This design was run with a modified .lib file in place of the original IHP SG13G2 PDK's. Gate delays, capacitances and power were changed (see the excerpt below), so these are not the results of the original IHP SG13G2. The PDK's .lef, .gds and wire RC files are unchanged.

<file path="src/rtl/coherent_mem_arbiter.sv">
// Round-robin arbiter that shares one memory port between two L1 caches and
// sends a registered invalidate to the opposite cache after each successful write.
module coherent_mem_arbiter #(
    parameter int ADDR_W  = 16,
    parameter int DATA_W  = 8,
    parameter int TIMEOUT = 255
) (
    input  logic              clock,
    input  logic              reset,
    input  logic              req_valid_0,
    input  logic              req_write_0,
    input  logic [ADDR_W-1:0] req_addr_0,
    input  logic [DATA_W-1:0] req_wdata_0,
    input  logic              req_valid_1,
    input  logic              req_write_1,
    input  logic [ADDR_W-1:0] req_addr_1,
    input  logic [DATA_W-1:0] req_wdata_1,
    output logic              ack_0,
    output logic              ack_1,
    output logic              resp_valid_0,
    output logic              resp_valid_1,
    output logic [DATA_W-1:0] resp_rdata,
    output logic              resp_err,
    output logic              inv_valid_0,
    output logic              inv_valid_1,
    output logic [ADDR_W-1:0] inv_addr_0,
    output logic [ADDR_W-1:0] inv_addr_1,
    output logic              mem_req_valid,
    output logic              mem_write,
    output logic [ADDR_W-1:0] mem_addr,
    output logic [DATA_W-1:0] mem_wdata,
    input  logic              mem_done,
    input  logic [DATA_W-1:0] mem_rdata
);

    // Handshake: a cache holds req_valid until its one-cycle ack; the grant
    // is taken only in IDLE, and requests seen in ISSUE/RESP are not queued.
    localparam int CNT_W = $clog2(TIMEOUT + 1);
    localparam logic [CNT_W-1:0] CNT_LAST = CNT_W'(TIMEOUT - 1);

    typedef enum logic [1:0] {
        IDLE  = 2'd0,
        ISSUE = 2'd1,
        RESP  = 2'd2
    } state_t;

    // state is left as a plain named signal so checkers can bind to it.
    state_t            state, state_n;
    logic              last_grant, last_grant_n;
    logic              grant_id, grant_id_n;
    logic [CNT_W-1:0]  count, count_n;

    logic              ack_0_n, ack_1_n;
    logic              resp_valid_0_n, resp_valid_1_n;
    logic [DATA_W-1:0] resp_rdata_n;
    logic              resp_err_n;
    logic              inv_valid_0_n, inv_valid_1_n;
    logic [ADDR_W-1:0] inv_addr_0_n, inv_addr_1_n;
    logic              mem_req_valid_n, mem_write_n;
    logic [ADDR_W-1:0] mem_addr_n;
    logic [DATA_W-1:0] mem_wdata_n;

    logic              finish;
    logic              fin_err;
    logic [DATA_W-1:0] fin_rdata;

    always_comb begin
        state_n         = state;
        last_grant_n    = last_grant;
        grant_id_n      = grant_id;
        count_n         = count;
        ack_0_n         = 1'b0;
        ack_1_n         = 1'b0;
        resp_valid_0_n  = 1'b0;
        resp_valid_1_n  = 1'b0;
        resp_rdata_n    = resp_rdata;
        resp_err_n      = resp_err;
        inv_valid_0_n   = 1'b0;
        inv_valid_1_n   = 1'b0;
        inv_addr_0_n    = inv_addr_0;
        inv_addr_1_n    = inv_addr_1;
        mem_req_valid_n = mem_req_valid;
        mem_write_n     = mem_write;
        mem_addr_n      = mem_addr;
        mem_wdata_n     = mem_wdata;
        finish          = 1'b0;
        fin_err         = 1'b0;
        fin_rdata       = '0;

        case (state)
            IDLE: begin
                if (req_valid_0 || req_valid_1) begin
                    // On contention the cache that did not win last time goes first.
                    if (req_valid_0 && req_valid_1)
                        grant_id_n = ~last_grant;
                    else
                        grant_id_n = req_valid_1;
                    if (grant_id_n) begin
                        ack_1_n     = 1'b1;
                        mem_write_n = req_write_1;
                        mem_addr_n  = req_addr_1;
                        mem_wdata_n = req_wdata_1;
                    end else begin
                        ack_0_n     = 1'b1;
                        mem_write_n = req_write_0;
                        mem_addr_n  = req_addr_0;
                        mem_wdata_n = req_wdata_0;
                    end
                    mem_req_valid_n = 1'b1;
                    count_n         = '0;
                    state_n         = ISSUE;
                end
            end
            ISSUE: begin
                if (mem_done) begin
                    finish    = 1'b1;
                    fin_rdata = mem_rdata;
                end else if (count == CNT_LAST) begin
                    finish  = 1'b1;
                    fin_err = 1'b1;
                end else begin
                    count_n = count + 1'b1;
                end
                if (finish) begin
                    mem_req_valid_n = 1'b0;
                    resp_rdata_n    = fin_rdata;
                    resp_err_n      = fin_err;
                    if (grant_id) resp_valid_1_n = 1'b1;
                    else          resp_valid_0_n = 1'b1;
                    // Only a completed write makes the other cache's copy stale.
                    if (mem_write && !fin_err) begin
                        if (grant_id) begin
                            inv_valid_0_n = 1'b1;
                            inv_addr_0_n  = mem_addr;
                        end else begin
                            inv_valid_1_n = 1'b1;
                            inv_addr_1_n  = mem_addr;
                        end
                    end
                    state_n = RESP;
                end
            end
            RESP: begin
                last_grant_n = grant_id;
                state_n      = IDLE;
            end
            default: state_n = IDLE;
        endcase
    end

    always_ff @(posedge clock) begin
        if (!reset) begin
            state         <= IDLE;
            last_grant    <= 1'b1;
            grant_id      <= 1'b0;
            count         <= '0;
            ack_0         <= 1'b0;
            ack_1         <= 1'b0;
            resp_valid_0  <= 1'b0;
            resp_valid_1  <= 1'b0;
            resp_rdata    <= '0;
            resp_err      <= 1'b0;
            inv_valid_0   <= 1'b0;
            inv_valid_1   <= 1'b0;
            inv_addr_0    <= '0;
            inv_addr_1    <= '0;
            mem_req_valid <= 1'b0;
            mem_write     <= 1'b0;
            mem_addr      <= '0;
            mem_wdata     <= '0;
        end else begin
            state         <= state_n;
            last_grant    <= last_grant_n;
            grant_id      <= grant_id_n;
            count         <= count_n;
            ack_0         <= ack_0_n;
            ack_1         <= ack_1_n;
            resp_valid_0  <= resp_valid_0_n;
            resp_valid_1  <= resp_valid_1_n;
            resp_rdata    <= resp_rdata_n;
            resp_err      <= resp_err_n;
            inv_valid_0   <= inv_valid_0_n;
            inv_valid_1   <= inv_valid_1_n;
            inv_addr_0    <= inv_addr_0_n;
            inv_addr_1    <= inv_addr_1_n;
            mem_req_valid <= mem_req_valid_n;
            mem_write     <= mem_write_n;
            mem_addr      <= mem_addr_n;
            mem_wdata     <= mem_wdata_n;
        end
    end

endmodule

</file>
<file path="config.mk">
export PLATFORM = ihp-sg13g2
export DESIGN_NAME = coherent_mem_arbiter
export DESIGN_NICKNAME = d
export VERILOG_FILES = /design/src/rtl/coherent_mem_arbiter.sv
export SDC_FILE = /design/constraint.sdc
export NUM_CORES = 1
export LEC_CHECK = 0
export ABC_AREA = 1
export BUFFER_PORTS_ARGS = -buffer_cell sg13g2_buf_4
export CORE_MARGIN = 20
export CORE_UTILIZATION = 54
export CTS_BUF_LIST = sg13g2_buf_8
export DETAILED_ROUTE_END_ITERATION = 16
export LIB_FILES = /design/modified/sg13g2_stdcell_typ_1p20V_25C.lib
export PLACE_DENSITY = 0.85
export SYNTH_ARGS = -nofsm -noshare
export SYNTH_HDL_FRONTEND = slang
export SYNTH_SLANG_ARGS = --single-unit
</file>
<file path="constraint.sdc">
create_clock -name clock -period 1.9 [get_ports clock]
set_input_delay 0.19 -clock clock [delete_from_list [all_inputs] [get_ports clock]]
set_output_delay 0.19 -clock clock [all_outputs]
set_load 0.05 [all_outputs]
</file>
<file path="ihp-sg13g2_excerpts/config.mk">
# Some lines of ihp-sg13g2/config.mk
# The design's config.mk overrides what is set with ?=.
export DONT_USE_CELLS += \
sg13g2_lgcp_1 \
sg13g2_sighold \
sg13g2_slgcp_1 \
sg13g2_dfrbp_2
export IO_PLACER_V ?= Metal2
export IO_PLACER_H ?= Metal3
export CORE_MARGIN ?= 17.5
export PLACE_DENSITY ?= 0.65
export MIN_ROUTING_LAYER    ?= Metal2
export MAX_ROUTING_LAYER    ?= Metal5
</file>
<file path="ihp-sg13g2_excerpts/tech.lef">
# Some lines of ihp-sg13g2/lef/sg13g2_tech.lef
LAYER Metal1
  TYPE ROUTING ;
  DIRECTION HORIZONTAL ;
  PITCH 0.42 ;
  WIDTH 0.16 ;
END Metal1
LAYER Metal2
  TYPE ROUTING ;
  DIRECTION VERTICAL ;
  PITCH 0.48 ;
  WIDTH 0.20 ;
END Metal2
LAYER Metal3
  TYPE ROUTING ;
  DIRECTION HORIZONTAL ;
  PITCH 0.42 ;
  WIDTH 0.20 ;
END Metal3
LAYER Metal4
  TYPE ROUTING ;
  DIRECTION VERTICAL ;
  PITCH 0.48 ;
  WIDTH 0.20 ;
END Metal4
LAYER Metal5
  TYPE ROUTING ;
  DIRECTION HORIZONTAL ;
  PITCH 0.42 ;
  WIDTH 0.20 ;
END Metal5
# Some lines of ihp-sg13g2/lef/sg13g2_stdcell.lef
SITE CoreSite
  CLASS CORE ;
  SIZE 0.48 BY 3.78 ;
END CoreSite
</file>
<file path="ihp-sg13g2_excerpts/setRC.tcl">
# Some lines of ihp-sg13g2/setRC.tcl
# kohm/um and pF/um, for estimates until the routed wires are extracted.
set_layer_rc -layer Metal2 -resistance 2.53519E-03 -capacitance 1.69121E-04
set_layer_rc -layer Metal3 -resistance 1.54329E-03 -capacitance 1.82832E-04
set_layer_rc -layer Metal4 -resistance 6.31424E-04 -capacitance 1.66454E-04
set_layer_rc -layer Metal5 -resistance 6.84051E-04 -capacitance 8.57431E-05
set_wire_rc -signal -resistance 2.07259E-03 -capacitance 1.73072E-04
set_wire_rc -clock -resistance 2.48603E-03 -capacitance 1.44812E-04
</file>
<file path="ihp-sg13g2_excerpts/modified/cells.lib">
/* modified .lib (not the original values) */
/* Excerpt of the modified library that the flow read. It holds, for a selection of cell families,
   the type with the most instances after synthesis (run 1). Some cells of the worst setup path
   after layout (run 1) are included. Delay tables are given for some arcs of that path, cut to the
   rows and columns near its slews and loads. The other tables are samples, cut to their first index
   points. Other cells, attributes and tables are omitted. */
/* /design/modified/sg13g2_stdcell_typ_1p20V_25C.lib (modified) */
library (sg13g2_stdcell_typ_1p20V_25C) {
  delay_model : table_lookup;
  capacitive_load_unit (1,pf);
  leakage_power_unit : "1pW";
  time_unit : "1ns";
  voltage_unit : "1V";
  input_threshold_pct_fall : 50;
  input_threshold_pct_rise : 50;
  nom_voltage : 1.2;
  output_threshold_pct_fall : 50;
  output_threshold_pct_rise : 50;
  slew_lower_threshold_pct_fall : 20;
  slew_lower_threshold_pct_rise : 20;
  slew_upper_threshold_pct_fall : 80;
  slew_upper_threshold_pct_rise : 80;
  power_lut_template (POWER_7x7ds1) {
    variable_1 : input_transition_time;
    variable_2 : total_output_net_capacitance;
  }
  lu_table_template (TIMING_DELAY_7x7ds1) {
    variable_1 : input_net_transition;
    variable_2 : total_output_net_capacitance;
  }
  power_lut_template (passive_POWER_7x1ds1) {
    variable_1 : input_transition_time;
  }
  cell (sg13g2_a21oi_1) {
    area : 9.072;
    cell_leakage_power : 52.6594;
    pin (Y) {
      direction : "output";
      function : "!((A1*A2)+B1)";
      timing () {
        related_pin : "A1";
        timing_sense : negative_unate;
        timing_type : combinational;
        cell_rise (TIMING_DELAY_7x7ds1) {
          index_1 ("0.0186, 0.0966");
          index_2 ("0.001, 0.0234, 0.039");
          values ( \
            "0.0661434, 0.251971, 0.378918", \
            "0.102433, 0.297738, 0.425283" \
          );
        }
      }
    }
    pin (A1) {
      direction : "input";
      capacitance : 0.00313448;
    }
    pin (A2) {
      direction : "input";
      capacitance : 0.00317147;
    }
    pin (B1) {
      direction : "input";
      capacitance : 0.00299342;
    }
  }
  cell (sg13g2_buf_1) {
    area : 7.2576;
    pin (X) {
      direction : "output";
      function : "A";
      timing () {
        related_pin : "A";
        timing_sense : positive_unate;
        timing_type : combinational;
        cell_rise (TIMING_DELAY_7x7ds1) {
          index_1 ("0.0186, 0.0966");
          index_2 ("0.0234, 0.039");
          values ( \
            "0.18681, 0.257403", \
            "0.241749, 0.312457" \
          );
        }
      }
    }
    pin (A) {
      direction : "input";
      capacitance : 0.00276134;
    }
  }
  cell (sg13g2_buf_2) {
    area : 9.072;
    cell_leakage_power : 87.1416;
    pin (X) {
      direction : "output";
      function : "A";
    }
    pin (A) {
      direction : "input";
      capacitance : 0.0031955;
    }
  }
  cell (sg13g2_dfrbpq_1) {
    area : 48.9888;
    cell_leakage_power : 296.099;
    pin (Q) {
      direction : "output";
      function : "IQ";
      timing () {
        related_pin : "CLK";
        timing_sense : non_unate;
        timing_type : rising_edge;
        cell_fall (TIMING_DELAY_7x7ds1) {
          index_1 ("0.0186, 0.0966, 0.174");
          index_2 ("0.001, 0.0234");
          values ( \
            "0.195942, 0.26558", \
            "0.243705, 0.313503", \
            "0.275815, 0.345576" \
          );
        }
      }
    }
    pin (CLK) {
      direction : "input";
      capacitance : 0.0025758;
      internal_power () {
        rise_power (passive_POWER_7x1ds1) {
          index_1 ("0.0186, 0.0966");
          values ( \
            "0.0117096, 0.0113001" \
          );
        }
      }
    }
    pin (D) {
      direction : "input";
      capacitance : 0.00132025;
    }
    pin (RESET_B) {
      direction : "input";
      capacitance : 0.00473059;
    }
    ff (IQ,IQN) {
      clear : "RESET_B'";
      clocked_on : "CLK";
      next_state : "D";
    }
  }
  cell (sg13g2_inv_1) {
    area : 5.4432;
    cell_leakage_power : 51.0326;
    pin (Y) {
      direction : "output";
      function : "!(A)";
      timing () {
        related_pin : "A";
        timing_sense : negative_unate;
        timing_type : combinational;
        cell_fall (TIMING_DELAY_7x7ds1) {
          index_1 ("0.0186, 0.0966");
          index_2 ("0.001, 0.0234, 0.039");
          values ( \
            "0.0330071, 0.119766, 0.176969", \
            "0.0658758, 0.195631, 0.2581" \
          );
        }
      }
      internal_power () {
        related_pin : "A";
        rise_power (POWER_7x7ds1) {
          index_1 ("0.0186, 0.0966, 0.174");
          index_2 ("0.001, 0.0234, 0.039");
          values ( \
            "0.0019587, 0.00251876, 0.00251106", \
            "0.00195812, 0.002207, 0.00230589", \
            "0.00219481, 0.00213514, 0.00219488" \
          );
        }
      }
    }
    pin (A) {
      direction : "input";
      capacitance : 0.00344094;
    }
  }
  cell (sg13g2_nand2_1) {
    area : 7.2576;
    cell_leakage_power : 52.8096;
    pin (Y) {
      direction : "output";
      function : "!(A*B)";
      timing () {
        related_pin : "A";
        timing_sense : negative_unate;
        timing_type : combinational;
        cell_fall (TIMING_DELAY_7x7ds1) {
          index_1 ("0.174, 0.3294");
          index_2 ("0.001, 0.0234, 0.039");
          values ( \
            "0.0690613, 0.211258, 0.283699", \
            "0.0875007, 0.270013, 0.354997" \
          );
        }
      }
      internal_power () {
        related_pin : "B";
        rise_power (POWER_7x7ds1) {
          index_1 ("0.0186, 0.0966");
          index_2 ("0.001, 0.0234");
          values ( \
            "0.00220587, 0.00237271", \
            "0.00203336, 0.00221878" \
          );
        }
      }
    }
    pin (A) {
      direction : "input";
      capacitance : 0.00245304;
    }
    pin (B) {
      direction : "input";
      capacitance : 0.0025314;
    }
  }
  cell (sg13g2_nand2_2) {
    area : 10.8864;
    pin (Y) {
      direction : "output";
      function : "!(A*B)";
      timing () {
        related_pin : "A";
        timing_sense : negative_unate;
        timing_type : combinational;
        cell_fall (TIMING_DELAY_7x7ds1) {
          index_1 ("0.0186, 0.0966, 0.174");
          index_2 ("0.001, 0.0468");
          values ( \
            "0.029147, 0.134911", \
            "0.0510974, 0.178379", \
            "0.0634824, 0.216135" \
          );
        }
      }
    }
    pin (A) {
      direction : "input";
      capacitance : 0.00475288;
    }
    pin (B) {
      direction : "input";
      capacitance : 0.00485616;
    }
  }
  cell (sg13g2_nand3_1) {
    area : 9.072;
    pin (Y) {
      direction : "output";
      function : "!(A*B*C)";
      timing () {
        related_pin : "A";
        timing_sense : negative_unate;
        timing_type : combinational;
        cell_rise (TIMING_DELAY_7x7ds1) {
          index_1 ("0.0186, 0.0966");
          index_2 ("0.001, 0.0234");
          values ( \
            "0.0268995, 0.0938566", \
            "0.0517589, 0.138986" \
          );
        }
        cell_fall (TIMING_DELAY_7x7ds1) {
          index_1 ("0.0186, 0.0966");
          index_2 ("0.001, 0.0234");
          values ( \
            "0.0461261, 0.189255", \
            "0.0728916, 0.227935" \
          );
        }
      }
    }
    pin (A) {
      direction : "input";
      capacitance : 0.0024478;
    }
    pin (B) {
      direction : "input";
      capacitance : 0.00255807;
    }
    pin (C) {
      direction : "input";
      capacitance : 0.00253229;
    }
  }
  cell (sg13g2_nor2_1) {
    area : 7.2576;
    cell_leakage_power : 38.1448;
    pin (Y) {
      direction : "output";
      function : "!(A+B)";
      timing () {
        related_pin : "A";
        timing_sense : negative_unate;
        timing_type : combinational;
        cell_rise (TIMING_DELAY_7x7ds1) {
          index_1 ("0.0186, 0.0966, 0.174");
          index_2 ("0.001, 0.0234");
          values ( \
            "0.0713114, 0.293959", \
            "0.111538, 0.346868", \
            "0.133396, 0.393033" \
          );
        }
      }
    }
    pin (A) {
      direction : "input";
      capacitance : 0.00331434;
    }
    pin (B) {
      direction : "input";
      capacitance : 0.00318178;
    }
  }
  cell (sg13g2_o21ai_1) {
    area : 9.072;
    cell_leakage_power : 69.652;
    pin (Y) {
      direction : "output";
      function : "!((A1+A2)*B1)";
      timing () {
        related_pin : "A1";
        timing_sense : negative_unate;
        timing_type : combinational;
        cell_rise (TIMING_DELAY_7x7ds1) {
          index_1 ("0.0186, 0.0966");
          index_2 ("0.001, 0.0234");
          values ( \
            "0.10561, 0.353331", \
            "0.15065, 0.404531" \
          );
        }
      }
    }
    pin (A1) {
      direction : "input";
      capacitance : 0.0030344;
    }
    pin (A2) {
      direction : "input";
      capacitance : 0.00300654;
    }
    pin (B1) {
      direction : "input";
      capacitance : 0.00288867;
    }
  }
  cell (sg13g2_or2_1) {
    area : 9.072;
    cell_leakage_power : 94.2139;
    pin (X) {
      direction : "output";
      function : "(A+B)";
      timing () {
        related_pin : "A";
        timing_sense : positive_unate;
        timing_type : combinational;
        cell_rise (TIMING_DELAY_7x7ds1) {
          index_1 ("0.0186, 0.0966");
          index_2 ("0.001, 0.0234, 0.039");
          values ( \
            "0.0682037, 0.148033, 0.200587", \
            "0.113172, 0.193634, 0.246252" \
          );
        }
      }
    }
    pin (A) {
      direction : "input";
      capacitance : 0.00274031;
    }
    pin (B) {
      direction : "input";
      capacitance : 0.0025498;
    }
  }
  cell (sg13g2_tiehi) {
    area : 7.2576;
    cell_leakage_power : 44.1302;
    pin (L_HI) {
      direction : "output";
      function : "1";
    }
  }
}
</file>
# results with the modified .lib
-- Cells and area after synthesis (run 1), for the excerpt's cell types
- cells by type (cell type ; number ; area of all instances (um^2)):
    nand2_1 ; 150 ; 1088.6
    nand3_1 ; 110 ; 997.9
    inv_1 ; 101 ; 549.8
    dfrbpq_1 ; 85 ; 4164.0
    buf_2 ; 11 ; 99.8
    buf_1 ; 9 ; 65.3
    a21oi_1 ; 6 ; 54.4
    nor2_1 ; 5 ; 36.3
    nand2_2 ; 4 ; 43.5
    o21ai_1 ; 3 ; 27.2
    or2_1 ; 1 ; 9.1
    tiehi ; 1 ; 7.3
    other types (7) ; 76 ; 802.0
    total ; 562 ; 7945.3

-- Worst setup path after layout (run 1), arc by arc
With extracted wires. A load is pins plus wire; the timer also models wire resistance, so a delay can differ from the table's value at that load.
- kind: register to register
- launch clock arrival: 0.4166 ns
- arc by arc (cell type ; arc ; edges ; wire delay to the input (ns) ; slew at the input (ns) ; load (pF) ; cell delay (ns) ; output arrival (ns)):
    dfrbpq_1 ; CLK->Q ; rise->fall ; 0.0000 ; 0.0546 ; 0.0186 ; 0.2728 ; 0.6893
    inv_4 ; A->Y ; fall->rise ; 0.0001 ; 0.0824 ; 0.0155 ; 0.0707 ; 0.7602
    nand2_2 ; A->Y ; rise->fall ; 0.0002 ; 0.0555 ; 0.0137 ; 0.0717 ; 0.8321
    inv_4 ; A->Y ; fall->rise ; 0.0001 ; 0.0593 ; 0.0299 ; 0.0826 ; 0.9148
    nand2_2 ; A->Y ; rise->fall ; 0.0002 ; 0.0716 ; 0.0304 ; 0.1211 ; 1.0360
    inv_4 ; A->Y ; fall->rise ; 0.0004 ; 0.1116 ; 0.0277 ; 0.1019 ; 1.1383
    nand3_1 ; A->Y ; rise->fall ; 0.0002 ; 0.0818 ; 0.0055 ; 0.0984 ; 1.2370
    buf_4 ; A->X ; fall->fall ; 0.0000 ; 0.0816 ; 0.0697 ; 0.2268 ; 1.4638
    inv_8 ; A->Y ; fall->rise ; 0.0020 ; 0.1107 ; 0.0221 ; 0.0710 ; 1.5367
    buf_1 ; A->X ; rise->rise ; 0.0001 ; 0.0560 ; 0.0344 ; 0.2624 ; 1.7993
    nand2_1 ; A->Y ; rise->fall ; 0.0006 ; 0.2360 ; 0.0059 ; 0.1112 ; 1.9111
    nand3_1 ; A->Y ; fall->rise ; 0.0001 ; 0.0826 ; 0.0064 ; 0.0674 ; 1.9786
    inv_1 ; A->Y ; rise->fall ; 0.0001 ; 0.0619 ; 0.0021 ; 0.0567 ; 2.0354
- arrival time: 2.0354 ns
- data required time: 2.1871 ns
- slack: 0.1517 ns

# results with the modified .lib
==> flow_summary.toml, run 1 <==
[clock_tree]
cts_buffers = 17
clock_sinks = 85
clkTransAtPathRegs_ns = 0.06
clk_latency_ns = 0.43
htree_levels = 4
clockBufferDepth = 2
ctsRootBufferMaster = "buf_8"
cts_tree = "done"

[pwr]
power_frac_seq = 0.620
p_sw_uw = 887
total_power_mw = 4.36
leakagePower_nw = 179
combPwrFrac = 0.135
p_sw_frac = 0.204
ir_drop_uv = 6110
power.density_nw_per_um2 = 394
p_clk_frac = 0.245
p_int_mw = 3.47

[finish]
nets = 880
drive_gt1_frac = 0.207
syn2layout_area_growth_pct = 39.2
antenna_cells = 0

[timing]
layout_min_cycle_time_ns = 1.75
fin_skew_ns = 0.0156
fin_crit_sh = 0.920
max_freq_mhz = 572
slew_headroom = 0.884
drv_slew = 0
hold_viol = 0
tns_ns = 0
drv_fanout = 1
tightest_slew_ns = 0.292
setup_viol_count_final = 0

[route]
drtIter0Drc = 301
viasPerCell = 5.07
routed_wl_um = 18600
num_vias = 4185
routed-wl-metal4_um = 855
top_layer_used = "Metal5"
metal3WireLength_um = 7730
wl_metal2_um = 9970
wl_per_cell_um = 22.5
drc = 0
ant_nets = 0
firstDrtPassIters = 5

[worst_setup_path]
cp.required_ns = 2.19
path_buf_inv = 7
cp_common_cell = "inv_4"
path_class = "reg -> reg"
crit_fanout = 8
cp_top_family = "buffers and inverters"
critPathArrivalTime_ns = 2.04
endpoint_kind = "flop"
worst_path_max_delay_cell = "dfrbpq_1"
cpPeakStageDelay_ns = 0.27
startpoint_type = "flop"
cp_cell_sequence = "inv_4, nand2_2, inv_4, nand2_2, inv_4, nand3_1, buf_4, inv_8, buf_1, nand2_1, nand3_1, inv_1"

[synthesis]
syn_area_um2 = 7950
synth.area.top_cells = "dfrbpq_1, nand2_1, nand3_1"
syn_inst = 562
yosysSeqAreaShare = 0.524
post_synth.cell_area_avg_um2 = 14.1
synth_top_area_frac = 0.524
synth_cell_types = 19
yosysTopAreaCell = "dfrbpq_1"
yosys_warnings = 1
synth_seq_cells = 85

[die]
nWellTaps = 0
die_y_um = 161
fp.dieArea_um2 = 26000
die_w_um = 161
initial_core_util = 0.561
core_um2 = 14200
row_count = 31
num_io_pins = 136

[flow_run]
maxCapViolations = 0

[place]
globalplace.congestion = 0.566
dp_hpwl_um = 15100
io_buffers = 135

[global_route]
grt_pass1_wl_um = 28900
gr-total-overflow = 0
grt_usage = 0.0984
grt_max_degree = 17
grt_pass1_vias = 4248
antenna_found_initial = 0

[hold_path]
hold_class = "in -> reg"

[run_status]
violations = "fanout limit"
status = "finished with violations"
## sequential cells by signal (all words and copies together) (netlist names), 2 cells and up
signal and count:
state 2, mem_wdata 8, resp_rdata 8, inv_addr_0 16
mem_addr 16, inv_addr_1 16, count 8
## synthesized netlist by cell type
| cell type | instances |
|---|---|
| inv_2 | 2 |
| nor2_1 | 5 |
| nand4_1 | 1 |
| inv_1 | 101 |
| or2_1 | 1 |
| buf_4 | 6 |
| buf_2 | 11 |
| nand2b_1 | 58 |
| nand3_1 | 110 |
| o21ai_1 | 3 |
| nand2_1 | 150 |
| a21oi_1 | 6 |
| inv_4 | 3 |
| buf_1 | 9 |
| tiehi | 1 |
| buf_8 | 4 |
| dfrbpq_1 | 85 |
| nand2_2 | 4 |
| inv_8 | 2 |
## repair_timing
item                                    CTS  global route
setup buffers                             0             1
hold buffers                              0             4
gates resized for setup                   0             3
hold endpoints to repair                  0             4
endpoints found under the setup margin    0            21
## worst reg2reg max path: stages, from the launching register on
cell      delay [ns]
dfrbpq_1        0.27
inv_4           0.07
nand2_2         0.07
inv_4           0.08
nand2_2         0.12
inv_4           0.10
nand3_1         0.10
buf_4           0.23
inv_8           0.07
buf_1           0.26
nand2_1         0.11
nand3_1         0.07
inv_1           0.06
## final cells by class
type,instances,area [um2]
repair buffers,182,2390
multi-input cells,338,2800
clock buffers,17,401
fillers,635,3110
inverters,108,633
clock inverters,11,59.9
flip-flops and latches,85,4160
tie cells,85,617
## power groups by stage
stage | sequential, mW | combinational [mW] | clock (mW)
after global routing | 2.71 | 0.646 | 1.15
after global placement | 2.74 | 0.568 | 0
after floorplan | 2.87 | 0.226 | 0
after detailed placement | 2.75 | 0.579 | 0
final | 2.70 | 0.589 | 1.07
after CTS | 2.70 | 0.583 | 1.08
## per-layer routing
layer | global-route usage | vias up
Metal5 | 0 | -
Metal4 | 0.00193 | 2
Metal3 | 0.147 | 151
Metal2 | 0.258 | 1830
Metal1 | - | 2202
## worst paths after layout
kind,from,slack [ns],depth (start not counted),to
max,state[1],0.15,12,inv_addr_1[4]
min,mem_rdata[3],0.03,3,resp_rdata[3]
max reg2reg,state[1],0.15,12,inv_addr_1[4]
min reg2reg,resp_rdata[3],0.42,2,resp_rdata[3]
## stage by stage
stage | setup slack, ns | area, um2 | util | hold slack, ns | std cells
after floorplan | 0.533 | 8550 | - | 0.342 | 646
after global placement | 0.0977 | 10500 | 0.742 | 0.387 | 793
after detailed placement | 0.0184 | 10500 | 0.742 | 0.397 | 793
after CTS | 0.0537 | 11000 | 0.774 | 0.00934 | 821
after global routing | -0.000550 | 11100 | 0.780 | 0.0202 | 826
final | 0.152 | 11100 | 0.780 | 0.0318 | 826
## cells by family after synthesis
group,Yosys count,synth area share
simple gates,329,0.341
buf+inv,138,0.123
flops,85,0.524
compound gates,9,0.0103
other cells,1,0.000913
## cells in the final DEF (no fill, tap or decap), drive strengths merged
master       instances
nand3              110
nand2b              58
dlygate4sd3          4
o21ai                3
buf                195
nor2                 5
dfrbpq              85
inv                119
or2                  1
a21oi                6
nand4                1
tiehi               85
nand2              154
Note: power is estimated with default switching activity, not from simulation.
==> inputs of run 2 (changes only) <==
==> constraint.sdc (replaced) <==
create_clock -name clock -period 2 [get_ports clock]
set_input_delay 0.2 -clock clock [delete_from_list [all_inputs] [get_ports clock]]
set_output_delay 0.2 -clock clock [all_outputs]
set_load 0.05 [all_outputs]
# results with the modified .lib
==> run 2 against run 1 <==
  * The run still ends with fanout limit unresolved
  * Largest power group unchanged
  * Routed wire length fell by 1.9%
  * Final cell count grew 0.36%
  * Combinational power down 4.8%
  * Critical endpoint is now count[5]
  * Highest routed layer is now Metal4
==> flow_summary.toml, run 2 (synthesis gave the netlist of run 1 again) <==
[worst_setup_path]
critPathArrivalTime_ns = 2.13
path_class = "reg -> reg"
cpPeakStageDelay_ns = 0.27
startpoint_type = "flop"
path_buf_inv = 7
cp_top_family = "buffers and inverters"
endpoint_kind = "flop"
crit_start = "state[1]"
crit-reg2reg-launch = "state[1]"
cp.required_ns = 2.29
crit_fanout = 8
cp_cell_sequence = "inv_4, nand2_2, inv_4, buf_1, nand2b_1, inv_1, nand2_2, nand2_2, buf_1, nand2_1, nand2_1, inv_1, nand2_1, inv_1"
worst_path_max_delay_cell = "dfrbpq_1"

[place]
dp_hpwl_um = 14800
io_buffers = 135
globalplace.congestion = 0.570

[route]
routed-wl-metal4_um = 540
ant_nets = 0
drtIter0Drc = 205
firstDrtPassIters = 5
num_vias = 4102
viasPerCell = 4.95
routed_wl_um = 18200
metal3WireLength_um = 7590
wl_per_cell_um = 22.0
wl_metal2_um = 10100
drc = 0

[finish]
reg_top3 = "inv_addr_0 (16), inv_addr_1 (16), mem_addr (16)"
syn2layout_area_growth_pct = 38.7
layout_commonest_cell = "nand2_1"
antenna_cells = 0
final_cell_mix = "nand2_1, buf_4, inv_1, nand3_1"
nets = 883
n_fill_cell = 597
drive_gt1_frac = 0.203

[global_route]
grt_usage = 0.0954
grt_pass1_vias = 4128
grt_max_degree = 17
gr-total-overflow = 0
antenna_found_initial = 0
grt_pass1_wl_um = 28000

[die]
num_io_pins = 136
nWellTaps = 0
initial_core_util = 0.561
core_um2 = 14200
die_y_um = 161
row_count = 31
die_w_um = 161
fp.dieArea_um2 = 26000

[clock_tree]
clock_sinks = 85
clkTransAtPathRegs_ns = 0.06
cts_buffers = 17
clk_latency_ns = 0.42
clockBufferDepth = 2
htree_levels = 4
cts_tree = "done"
ctsRootBufferMaster = "buf_8"
hold_buffers = 0

[flow_run]
maxCapViolations = 0

[run_status]
violations = "fanout limit"
status = "finished with violations"

[pwr]
ir_drop_uv = 5980
leakagePower_nw = 186
power.density_nw_per_um2 = 376

[timing]
tns_ns = 0
tightest_slew_ns = 0.281
fin_skew_ns = 0.00611
drv_slew = 0
timing.hold.ws_ns = 0.0376
hold_viol = 0
layout_min_cycle_time_ns = 1.84
fin_crit_sh = 0.921
rsz0062_at_grt = "no"
max_freq_mhz = 543
setup_viol_count_final = 0
slew_headroom = 0.888
drv_fanout = 1

[hold_path]
hold_class = "in -> reg"
worstHoldStart = "mem_rdata[6]"
## run 2: final cells by class
cell class                      instances  area, um2  area share
Inverter                              108        637      0.0578
Clock buffer                           17        401      0.0364
Tie cell                               85        617      0.0560
Sequential cell                        85       4160       0.378
Multi-Input combinational cell        338       2790       0.254
Clock inverter                         11       59.9     0.00543
Timing Repair Buffer                  185       2350       0.213
## run 2: what timing repair did
action / 4_1_cts / 5_1_grt
setup buffers: 0 / 6
gates resized for setup: 0 / 1
setup endpoints to repair: 0 / 40
## run 2: path summary, 6_finish.rpt
check	end	depth (start not counted)	slack [ns]
max	count[5]	14	0.16
min	resp_rdata[6]	3	0.04
max reg2reg	count[5]	14	0.16
min reg2reg	resp_rdata[5]	2	0.42
## run 2: report_power, final
group / internal, mW / switching, mW
logic: 0.213 / 0.348
registers: 2.53 / 0.0355
clock network: 0.551 / 0.465
total: 3.30 / 0.848
## run 2: metrics by stage
| stage | instance area (um2) | instances | util | setup slack [ns] | power, mW |
|---|---|---|---|---|---|
| after floorplan | 8550 | 646 | - | 0.633 | 2.94 |
| after global placement | 10500 | 795 | 0.740 | 0.0496 | 3.15 |
| after detailed placement | 10500 | 795 | 0.740 | 0.0385 | 3.16 |
| after CTS | 11000 | 823 | 0.773 | 0.0712 | 4.15 |
| after global routing | 11000 | 829 | 0.778 | 0.00549 | 4.27 |
| final | 11000 | 829 | 0.778 | 0.158 | 4.14 |
## run 2: worst register-to-register path: cells and delay by family (launching register included)
family	cells	stage delay, ns
and+or+nand+nor	7	0.55
buffers and inverters	7	0.89
DFF	1	0.27
## run 2: layer usage
| layer | track usage | part of all wire |
|---|---|---|
| Metal2 | 0.252 | 0.55 |
| Metal3 | 0.142 | 0.42 |
| Metal4 | 0 | 0.030 |
| Metal5 | 0 | 0 |
==> inputs of run 3 (changes only) <==
--- a/config.mk
+++ b/config.mk
@@ -5,14 +5,14 @@
 export SDC_FILE = /design/constraint.sdc
 export NUM_CORES = 1
 export LEC_CHECK = 0
-export ABC_AREA = 1
 export BUFFER_PORTS_ARGS = -buffer_cell sg13g2_buf_4
 export CORE_MARGIN = 20
 export CORE_UTILIZATION = 54
 export CTS_BUF_LIST = sg13g2_buf_8
 export DETAILED_ROUTE_END_ITERATION = 16
 export LIB_FILES = /design/modified/sg13g2_stdcell_typ_1p20V_25C.lib
-export PLACE_DENSITY = 0.85
+export PLACE_DENSITY = 0.86
+export RECOVER_POWER = 100
 export SYNTH_ARGS = -nofsm -noshare
 export SYNTH_HDL_FRONTEND = slang
 export SYNTH_SLANG_ARGS = --single-unit
# results with the modified .lib
==> run 3 against run 2 <==
  * The flow still finishes with violations (fanout limit)
  * Cell area decreased by 6.4%
  * Count of clock-buffer cells in the layout unchanged
  * Total power decreased by 2.7%
  * Non-clock buffer count increased by 10
  * Final cell count decreased by 9.9%
  * Maximum frequency decreased by 0.58%
  * Die area decreased by 3.5%
  * Via count decreased by 2.0%
  * Routed wire length decreased by 0.72%
  * Highest routed layer is now Metal5
  * Critical endpoint is now mem_wdata[3]
==> flow_summary.toml, run 3 <==
[run_status]
status = "finished with violations"
violations = "fanout limit"

[timing]
layout_min_cycle_time_ns = 1.85
tns_ns = 0
rsz0062_at_grt = "no"
setup_viol_count_final = 0
hold_viol = 0
slew_headroom = 0.782
finalWorstSetupSlack_ns = 0.148
timing.hold.ws_ns = 0.00996
fin_crit_sh = 0.926
fin_skew_ns = 0.00444
tightest_slew_ns = 0.546
max_freq_mhz = 540
drv_slew = 0
drv_fanout = 1

[flow_run]
maxCapViolations = 0

[worst_setup_path]
startpoint_type = "flop"
path_class = "reg -> reg"
crit_fanout = 8
cp_top_family = "simple AND/OR/NAND/NOR gates"
endpoint_kind = "flop"
cp.required_ns = 2.21
cp_cell_sequence = "nor2_2, and2_1, buf_1, nor2_1, nor3_1"
critPathArrivalTime_ns = 2.06
cpPeakStageDelay_ns = 0.37
worst_path_max_delay_cell = "and2_1"
path_buf_inv = 1

[synthesis]
yosysTopAreaCell = "dfrbpq_1"
syn_area_um2 = 7580
synth_flop_cell = "dfrbpq_1"
synth_cell_types = 34
yosys_warnings = 1
synth_top_area_frac = 0.550
synth_seq_cells = 85
syn_inst = 470
yosysSeqAreaShare = 0.550
yosysMostFrequentCell = "dfrbpq_1"
synth.area.top_cells = "dfrbpq_1, a21oi_1, nor3_1"
post_synth.cell_area_avg_um2 = 16.1
synth_commonest_cells = "dfrbpq_1, a21oi_1, nand2_1"

[place]
io_buffers = 135
globalplace.congestion = 0.585
dp_hpwl_um = 14700
pre_cts_slack_ns = 0.120

[finish]
reg_top3 = "inv_addr_0 (16), inv_addr_1 (16), mem_addr (16)"
n_fill_cell = 584
antenna_cells = 0
syn2layout_area_growth_pct = 36.1
layout_commonest_cell = "buf_1"
nets = 801
final_cell_mix = "buf_1, dfrbpq_1, tiehi, a21oi_1"
drive_gt1_frac = 0.122

[die]
nWellTaps = 0
core_um2 = 13400
row_count = 30
die_y_um = 158
fp.dieArea_um2 = 25100
num_io_pins = 136
die_w_um = 158
initial_core_util = 0.566

[global_route]
gr-total-overflow = 0
use_metal3 = 0.149
use_metal2 = 0.253
antenna_found_initial = 0
grt_usage = 0.0978
grt_pass1_vias = 4049
top_usage_layer = "Metal2"
grt_max_degree = 17
grtUsagemetal4 = 0.00233
grt_pass1_wl_um = 28000

[pwr]
leakagePower_nw = 169
ir_drop_uv = 5410
power.density_nw_per_um2 = 391

[route]
wl_per_cell_um = 24.2
ant_nets = 0
firstDrtPassIters = 4
drtIter0Drc = 206
num_vias = 4021
routed_wl_um = 18100
drc = 0
viasPerCell = 5.38

[hold_path]
hold_class = "in -> reg"

[clock_tree]
cts_tree = "done"
clk_latency_ns = 0.42
clock_sinks = 85
clkTransAtPathRegs_ns = 0.05
cts_buffers = 17
htree_levels = 4
clockBufferDepth = 2
ctsRootBufferMaster = "buf_8"
run 3: cell type report:
type	count	area, um2	area share
flip-flops and latches	85	4160	0.404
clock buffers	17	401	0.0389
tie cells	85	617	0.0598
repair buffers	195	1930	0.188
clock inverters	11	59.9	0.00581
inverters	34	185	0.0179
multi-input cells	320	2950	0.286
run 3: metal layers:
| metal | vias to the layer above | part of all wire | routed length, um |
|---|---|---|---|
| Metal1 | 2104 | - | - |
| Metal2 | 1808 | 0.53 | 9590 |
| Metal3 | 107 | 0.44 | 7890 |
| Metal4 | 2 | 0.033 | 595 |
| Metal5 | - | 0.00033 | 6 |
run 3: power by group:
part,internal [mW],switching (mW),total [mW]
clock network,0.551,0.460,1.01
registers,2.52,0.0478,2.57
logic,0.141,0.313,0.454
total,3.21,0.821,4.03
run 3: cells by family (layout without fill, tap and decap cells):
kind of cell | after synthesis | count (layout) | share of synthesized area
AOI/OAI and AO/OA | 83 | 83 | 0.102
xor gates and xnor gates | 3 | 3 | 0.00575
buffers and inverters | 64 | 257 | 0.0594
muxes | 2 | 2 | 0.00479
DFF | 85 | 85 | 0.550
other | 1 | 85 | 0.000958
and+or+nand+nor | 232 | 232 | 0.278
run 3: worst register-to-register path, delay by kind of cell (launching register included):
family                 cells  stage delay, ns
flip-flops                 1            0.29
AND/OR/NAND/NOR            4            0.99
buffers and inverters      1            0.36
run 3: final timing paths:
path                            depth (start not counted)  slack [ns]          start       endpoint
worst max-delay path                                    5        0.15       state[1]   mem_wdata[3]
worst max register to register                          5        0.15       state[1]   mem_wdata[3]
worst min-delay path                                    3        0.01   mem_rdata[4]  resp_rdata[4]
worst min register to register                          2        0.40  resp_rdata[5]  resp_rdata[5]
run 3: through the flow:
| step | power [mW] | utilization | cells | cell area, um2 |
|---|---|---|---|---|
| 3_3_place_gp | 3.08 | 0.769 | 711 | 10300 |
| 6_report | 4.03 | 0.770 | 747 | 10300 |
| 3_5_place_dp | 3.10 | 0.770 | 713 | 10300 |
| 4_1_cts | 4.09 | 0.808 | 744 | 10800 |
| 5_1_grt | 4.15 | 0.770 | 747 | 10300 |
| 2_1_floorplan | 2.88 | - | 554 | 8180 |
run 3: timing repair:
item	CTS	global route
endpoints found under the hold margin	3	1
gates resized for setup	0	2
setup endpoints to repair	0	10
hold buffers	3	1
setup buffers	0	2
